## config.mk

```make
export PLATFORM = asap7
export DESIGN_NAME = bs_gnrtr_n_rbtr
export DESIGN_NICKNAME = d
export VERILOG_FILES = /design/src/rtl/bs_gnrtr_n_rbtr_pkg.sv /design/src/rtl/bs_gnrtr_n_rbtr_bus_channel.sv /design/src/rtl/bs_gnrtr_n_rbtr.sv
export SDC_FILE = /design/constraint.sdc
export NUM_CORES = 1
export LEC_CHECK = 0
export BUFFER_PORTS_ARGS = -buffer_cell BUFx4_ASAP7_75t_R
export CORE_MARGIN = 2
export CORE_UTILIZATION = 54
export CORNER = TC
export DETAILED_ROUTE_END_ITERATION = 7
export PLACE_DENSITY = 0.88
export SLEW_MARGIN = 20
export SYNTH_ARGS = -nofsm -noshare
export SYNTH_HDL_FRONTEND = slang
export SYNTH_HIERARCHICAL = 1
export SYNTH_MINIMUM_KEEP_SIZE = 0
export SYNTH_SLANG_ARGS = --single-unit
```

## constraint.sdc

```tcl
# times in ps, capacitances in fF
create_clock -name clk -period 450 [get_ports clk]
set_input_delay 22.5 -clock clk [delete_from_list [all_inputs] [get_ports clk]]
set_output_delay 22.5 -clock clk [all_outputs]
set_load 1 [all_outputs]
```

## src/rtl/bs_gnrtr_n_rbtr_pkg.sv

```systemverilog
// bs_gnrtr_n_rbtr_pkg: FSM state encoding and destination-ID constants shared by the bus arbiter.
package bs_gnrtr_n_rbtr_pkg;
    typedef enum logic [1:0] {IDLE, POP, PUSH} state_t;
    localparam int ID_W = 8;
    localparam logic [ID_W-1:0] BCAST_DFLT = 8'hFF;
endpackage

```

## src/rtl/bs_gnrtr_n_rbtr_bus_channel.sv

```systemverilog
// bus_channel: one bus channel -- round-robin arbiter, IDLE/POP/PUSH FSM and packet datapath.
module bus_channel
    import bs_gnrtr_n_rbtr_pkg::*;
#(
    parameter int drvrs = 4,
    parameter int pckg_sz = 16,
    parameter logic [ID_W-1:0] broadcast = BCAST_DFLT
) (
    input  logic                            clk,
    input  logic                            reset,
    input  logic [drvrs-1:0]                pndng,
    input  logic [drvrs-1:0][pckg_sz-1:0]   D_pop,
    output logic [drvrs-1:0]                pop,
    output logic [drvrs-1:0]                push,
    output logic [drvrs-1:0][pckg_sz-1:0]   D_push
);
    localparam int GW = drvrs > 1 ? $clog2(drvrs) : 1;
    state_t r_state;
    logic [GW-1:0] r_last, r_gnt, w_gnt, w_idx;
    logic [pckg_sz-1:0] r_bus, r_dpush;
    logic [drvrs-1:0] r_pop, r_push, w_mask;
    logic [ID_W-1:0] w_dest;
    // Scan downward so the requester closest after r_last is the one left in w_gnt.
    always_comb begin
        w_gnt = r_last;
        w_idx = '0;
        for (int k = drvrs; k >= 1; k--) begin
            w_idx = GW'((int'(r_last) + k) % drvrs);
            if (pndng[w_idx]) w_gnt = w_idx;
        end
    end
    assign w_dest = r_bus[pckg_sz-1 -: ID_W];
    assign w_mask = (w_dest == broadcast) ? ~(drvrs'(1) << r_gnt) :
                    (int'(w_dest) < drvrs) ? drvrs'(1) << w_dest : '0;
    always_ff @(posedge clk or posedge reset) begin
        if (reset) begin
            r_state <= IDLE;
            r_last  <= GW'(drvrs - 1);
            r_gnt   <= '0;
            r_bus   <= '0;
            r_dpush <= '0;
            r_pop   <= '0;
            r_push  <= '0;
        end else begin
            case (r_state)
                IDLE: if (|pndng) begin
                    r_gnt   <= w_gnt;
                    r_bus   <= D_pop[w_gnt];
                    r_pop   <= drvrs'(1) << w_gnt;
                    r_state <= POP;
                end
                POP: begin
                    r_pop   <= '0;
                    r_push  <= w_mask;
                    r_dpush <= r_bus;
                    r_state <= PUSH;
                end
                default: begin
                    r_push  <= '0;
                    r_last  <= r_gnt;
                    r_state <= IDLE;
                end
            endcase
        end
    end
    assign pop    = r_pop;
    assign push   = r_push;
    assign D_push = {drvrs{r_dpush}};
endmodule

```

## src/rtl/bs_gnrtr_n_rbtr.sv

```systemverilog
// bs_gnrtr_n_rbtr: bus generator and arbiter -- one independent bus_channel per bit lane.
module bs_gnrtr_n_rbtr
    import bs_gnrtr_n_rbtr_pkg::*;
#(
    parameter int bits = 1,
    parameter int drvrs = 4,
    parameter int pckg_sz = 16,
    parameter logic [ID_W-1:0] broadcast = BCAST_DFLT
) (
    input  logic                                    clk,
    input  logic                                    reset,
    input  logic [bits-1:0][drvrs-1:0]              pndng,
    input  logic [bits-1:0][drvrs-1:0][pckg_sz-1:0] D_pop,
    output logic [bits-1:0][drvrs-1:0]              pop,
    output logic [bits-1:0][drvrs-1:0]              push,
    output logic [bits-1:0][drvrs-1:0][pckg_sz-1:0] D_push
);
    for (genvar g = 0; g < bits; g++) begin : g_ch
        bus_channel #(
            .drvrs(drvrs),
            .pckg_sz(pckg_sz),
            .broadcast(broadcast)
        ) u_ch (
            .clk(clk),
            .reset(reset),
            .pndng(pndng[g]),
            .D_pop(D_pop[g]),
            .pop(pop[g]),
            .push(push[g]),
            .D_push(D_push[g])
        );
    end
endmodule

```

==> run metrics, run 1 <==
status=completed; fin. max-slew vios=0; Syn Std Cell Area=about 43 sq um; ANT nets after route=0; htree depth=2; Ant. Diodes=0; simple-gate share of the synthesized area=between 20% and 30%; pwr dens=~15000 nW/um^2; WL M3=502 microns; Setup TNS=0 ps; XOR/XNOR Fraction of Synth Area=0%; fin nets=535; dpl ws=around 110 ps; FF+latch count, synth=46; crit path DAT=roughly 380 ps; area of the die=165.8 sq um; hold crit path type=in -> async; Worst-Margin Slew=~220 ps; clk slew on worst S/H paths=about 42 ps; TritonCTS clock tree=built; # hold bufs at CTS=0; synth unique cells=30; Largest stage delay, worst path=around 95 ps; synth warn=33; clock sink total=46; CP Data Required Time=slightly below 500 ps; ratio of cells with drive above 1 in the final layout=a little under half; Pint=0.5361 mW; synthesized-area fraction occupied by adder cells=0%; Leak=around 44 nW; worst skew pair latency=between 50 and 60 ps; critical path depth=6; IO Port Bufs=around 140; GPL Wtd Cong=approximately 0.54; Peak VDD IR=4006 uV; WL final=1.092 mm; Post-Route Skew=around 6 ps; Initial Util=55.94%; largest family of logic cells by synthesized area=simple AND/OR/NAND/NOR gates; logic gate share of total power=roughly 63%; fmax=~2900 MHz; RSZ-0062 raised after global routing=false; syn_area_per_cell=roughly 0.13 sq um; setup bufs post-CTS=0; Sw Pwr=approximately 0.32 mW; R2R cell count=6; M4 routed WL=164 microns; final setup fails=0; HPWL Detailed=between 800 and 900 microns; ys async rst share=100.0%; fin crit period=340.9 ps; Buffers & Inverters on Critical Path=0; delay-heaviest family, CP=compound AO/OA/AOI/OAI gates; GRT overflow=0; vias in the first global route=~3200; largest net degree at the start of global routing=between 40 and 50; Max Buffers Root-to-Sink=2; first-pass GRT wire length=about 1.7 mm; CP max FO=16; register area share after synthesis=between 40% and 50%; Detailed Route Iter0 Violations=116; GRT Util Overall=about 8%; M2 WL=344 microns; CP Launch Type=register; Synth Instances=about 330; Post-route DRC=0; Clk pwr share=under 10%; Avg Vias per Cell=between 6 and 7; Die Y=approximately 13 microns; post-synthesis compound-gate area fraction=21.59%; total CTS buffers=5; Slew headroom=about a third; sequential power share=around 30%; Fin. Hold Viols=0; ratio of final minimum period to clock period=around 76%; crit-path cells=AND2x4 > AO21x1 > OA211x2 > NOR2x1 > AO221x1 > OA21x2; # IOs=about 140; Crit Path Class=reg -> reg; Area Growth Syn to Fin=34.34%; WL/cell=just over 2 microns; die width=between 10 and 15 microns; Net Sw Frac=about 37%; Main synth FF type=DFFASRHQNx1; setup slack after layout=about 110 ps; FP Rows=32; most common cell after layout, fill and taps aside=BUFx4; 1st-pass router iterations=4; max-cap viol count=0; CP Capture Type=register; post-CTS sizing=0; most frequent cells in the layout=BUFx4, DFFASRHQNx1, TIEHIx1; CTS root buffer=BUFx2; Via Count=~3400; Filler cells=400; core area=between 70 and 80 sq um; slowest CP cell=DFFASRHQNx1
[final timing paths]
path,slack (ps),from,to
max,109,g_ch[0].u_ch/r_last[1],g_ch[0].u_ch/r_bus[5]
min,9,reset,g_ch[0].u_ch/push[2]
max reg2reg,109,g_ch[0].u_ch/r_last[1],g_ch[0].u_ch/r_bus[5]
min reg2reg,66,g_ch[0].u_ch/pop[1],g_ch[0].u_ch/pop[1]
max in group asynchronous,341,reset,g_ch[0].u_ch/r_last[1]
min in group clk,9,D_pop[63],g_ch[0].u_ch/r_bus[15]
[registers in the layout, indices dropped and copies added, names as in the netlist]
signal             flops
g_ch.u_ch/r_bus       16
g_ch.u_ch/r_dpush     16
g_ch.u_ch/pop          4
g_ch.u_ch/push         4
g_ch.u_ch/r_gnt        2
g_ch.u_ch/r_last       2
g_ch.u_ch/r_state      2
[logic make-up after synthesis]
family / after synthesis
other: 1
AND/OR/NAND/NOR: 101
buffers and inverters: 105
flip-flops: 46
AO/OA/AOI/OAI: 80
[cell type report]
cell class | instances | area [sq um] | share of cell area, %
multi-input cells | 181 | 18.39 | 32.17
flip-flops and latches | 46 | 17.44 | 30.51
repair buffers | 147 | 14.92 | 26.10
tie cells | 46 | 2.012 | 3.520
well taps | 64 | 1.866 | 3.265
inverters | 38 | 1.691 | 2.959
clock buffers | 7 | 0.7727 | 1.352
clock inverters | 1 | 0.07290 | 0.1276
[metal layers]
layer	global-route usage, %	vias to the layer above	share of wire [%]
M1	-	1294	-
M2	15.51	1733	32
M3	15.55	278	46
M4	4.519	73	15
M5	3.695	2	7.3
M6	0	0	0
M7	0	-	0
[synthesized netlist by cell type (all sizes together) (4+ instances only)]
library cell,count,area [sq um]
AND4,4,0.4082
AOI21,4,0.4666
AO221,16,2.333
OR2,16,1.400
AO21,11,0.9623
INV,38,1.677
NOR2,4,0.4082
AO22,4,0.5249
AND3,33,2.887
OA21,34,3.470
BUF,67,5.001
NAND2,35,3.062
DFFASRHQN,46,17.44
[per-stage QoR]
step           utilization (%)  hold slack, ps  total power [mW]  cell area [sq um]  std cells
4_1_cts                  75.15           8.971            0.8635              57.15        530
3_5_place_dp             74.04           68.49            0.7962              56.31        522
6_report                 75.15           8.609            0.8578              57.15        530
5_1_grt                  75.15           6.394            0.8950              57.15        530
2_1_floorplan                -           53.59            0.6628              44.51        378
3_3_place_gp             74.04           68.01            0.7867              56.31        522
[power groups by stage]
| stage | sequential, mW | combinational [mW] | clock, mW |
|---|---|---|---|
| after floorplan | 0.241 | 0.421 | 0 |
| after global placement | 0.253 | 0.534 | 0 |
| after detailed placement | 0.255 | 0.541 | 0 |
| after CTS | 0.250 | 0.543 | 0.0702 |
| after global routing | 0.255 | 0.566 | 0.0740 |
| final | 0.250 | 0.537 | 0.0701 |
No activity file was read; power rests on OpenSTA's default activity.
==> run 2, diff against run 1 <==
- CORE_UTILIZATION: 54 -> 50
- PLACE_DENSITY: 0.88 -> 0.83
- clock period: 450 -> 340 ps (I/O delays scaled with it)
==> run metrics, run 2 (synthesis results as in run 1) <==
status=completed; HPWL Detailed=~920 microns; first-pass GRT wire length=about 1.7 mm; Avg Vias per Cell=6.269; GPL Wtd Cong=around 0.54; IO Port Bufs=141; Crit Path Class=reg -> reg; CP Capture Type=register; vias in the first global route=between 3000 and 4000; 1st-pass router iterations=4; Post-Route Skew=just over 6 ps; M4 routed WL=between 150 and 200 microns; most frequent cells in the layout=BUFx4, DFFASRHQNx1, TIEHIx1; fin. max-slew vios=0; GRT Util Overall=7.414%; pwr dens=between 15000 and 20000 nW/um^2; CP max FO=16; Filler cells=approximately 460; core area=81.31 sq um; worst skew pair latency=58 ps; Setup TNS=0 ps; CP Launch Type=register; Area Growth Syn to Fin=36.19%; critical path depth=7; Buffers & Inverters on Critical Path=1; Slew headroom=between 70% and 80%; CP Data Required Time=approximately 380 ps; RSZ-0062 raised after global routing=false; WL M3=495 microns; Finished Cell Area=57.94 sq um; FP Rows=33; GRT overflow=0; Initial Util=between 50 and 60%; Largest regs=g_ch.u_ch/r_bus x16, g_ch.u_ch/r_dpush x16; fin crit period=roughly 330 ps; M2 WL=360 microns; fmax=just over 3000 MHz; post-CTS sizing=0; total CTS buffers=5; crit-path cells=BUFx6f > OAI21x1 > AO21x1 > OA211x2 > NOR2x1 > AO221x1 > OA22x2; Largest stage delay, worst path=between 80 and 90 ps; area post-placement=between 50 and 60 sq um; largest net degree at the start of global routing=30; Design Power=~1.1 mW; Peak VDD IR=~5300 uV; CTS root buffer=BUFx2; ANT nets after route=0; Via Count=3398; clock sink total=46; Worst-Margin Slew=around 93 ps; max-cap viol count=0; delay-heaviest family, CP=compound AO/OA/AOI/OAI gates; R2R cell count=7; ratio of cells with drive above 1 in the final layout=roughly 47%; TritonCTS clock tree=built; fin nets=approximately 550; ratio of final minimum period to clock period=96.63%; crit path DAT=between 300 and 400 ps; area of the die=between 150 and 200 sq um; # IOs=142; Leak=between 40 and 50 nW; Post-route DRC=0; most common cell after layout, fill and taps aside=BUFx4; hold crit path type=in -> reg; final setup fails=0; htree depth=2; clk slew on worst S/H paths=between 40 and 50 ps; Ant. Diodes=0; WL/cell=around 2 microns; Die Y=between 10 and 15 microns; hold path cells=3; Detailed Route Iter0 Violations=approximately 120; die width=13.22 microns; WL final=approximately 1.1 mm; Max Buffers Root-to-Sink=2; slowest CP cell=DFFASRHQNx1; Fin. Hold Viols=0
run 2: repair_timing:
item,4_1_cts,5_1_grt
hold buffers,2,4
setup buffers,0,1
hold endpoints to repair,18,4
endpoints found under the setup margin,0,2
run 2: worst paths after layout:
kind	start	to	slack [ps]
setup / recovery	g_ch[0].u_ch/r_last[1]	g_ch[0].u_ch/r_bus[8]	11
max in group asynchronous	reset	g_ch[0].u_ch/r_bus[11]	234
setup reg to reg	g_ch[0].u_ch/r_last[1]	g_ch[0].u_ch/r_bus[8]	11
hold / removal	D_pop[60]	g_ch[0].u_ch/r_bus[12]	2
min in group asynchronous	reset	g_ch[0].u_ch/push[2]	10
hold reg to reg	g_ch[0].u_ch/pop[1]	g_ch[0].u_ch/pop[1]	67
run 2: report_power, final:
part           internal (mW)  total (mW)  leakage [nW]  switching, mW
logic                  0.411       0.729          35.8          0.317
clock network         0.0208      0.0789         0.725         0.0581
registers              0.267       0.326          8.26         0.0587
run 2: metrics by stage:
| step | util (%) | std cells | hold WS [ps] | worst slack [ps] |
|---|---|---|---|---|
| 2_1_floorplan | - | 378 | 48.09 | 35.00 |
| 5_1_grt | 71.26 | 542 | 0.09895 | 2.303 |
| 3_3_place_gp | 69.71 | 527 | 45.87 | 25.41 |
| 6_report | 71.26 | 542 | 1.532 | 11.45 |
| 3_5_place_dp | 69.71 | 527 | 46.08 | 18.90 |
| 4_1_cts | 70.72 | 537 | 0.6225 | 8.668 |
run 2: layer usage:
layer  vias to the layer above  global-route usage, %
M1                        1314                      -
M7                           -                      0
M2                        1702                  14.53
M6                           2                      0
M3                         306                  14.13
M5                           2                  3.397
M4                          72                  4.566
run 2: area by class of cell:
cell class                      count  area, sq um  area share (%)
Multi-Input combinational cell    181        18.39           31.73
Sequential cell                    46        17.44           30.10
Timing Repair Buffer              157        15.82           27.30
Tie cell                           46        2.012           3.473
Tap cell                           66        1.925           3.322
Inverter                           38        1.691           2.919
Clock buffer                        5       0.3645          0.6291
Clock inverter                      3       0.3062          0.5284
run 2: tightest hold or removal path, stage by stage:
cell and delay (ps):
BUFx4 22, AO221x1 23, OA21x2 23
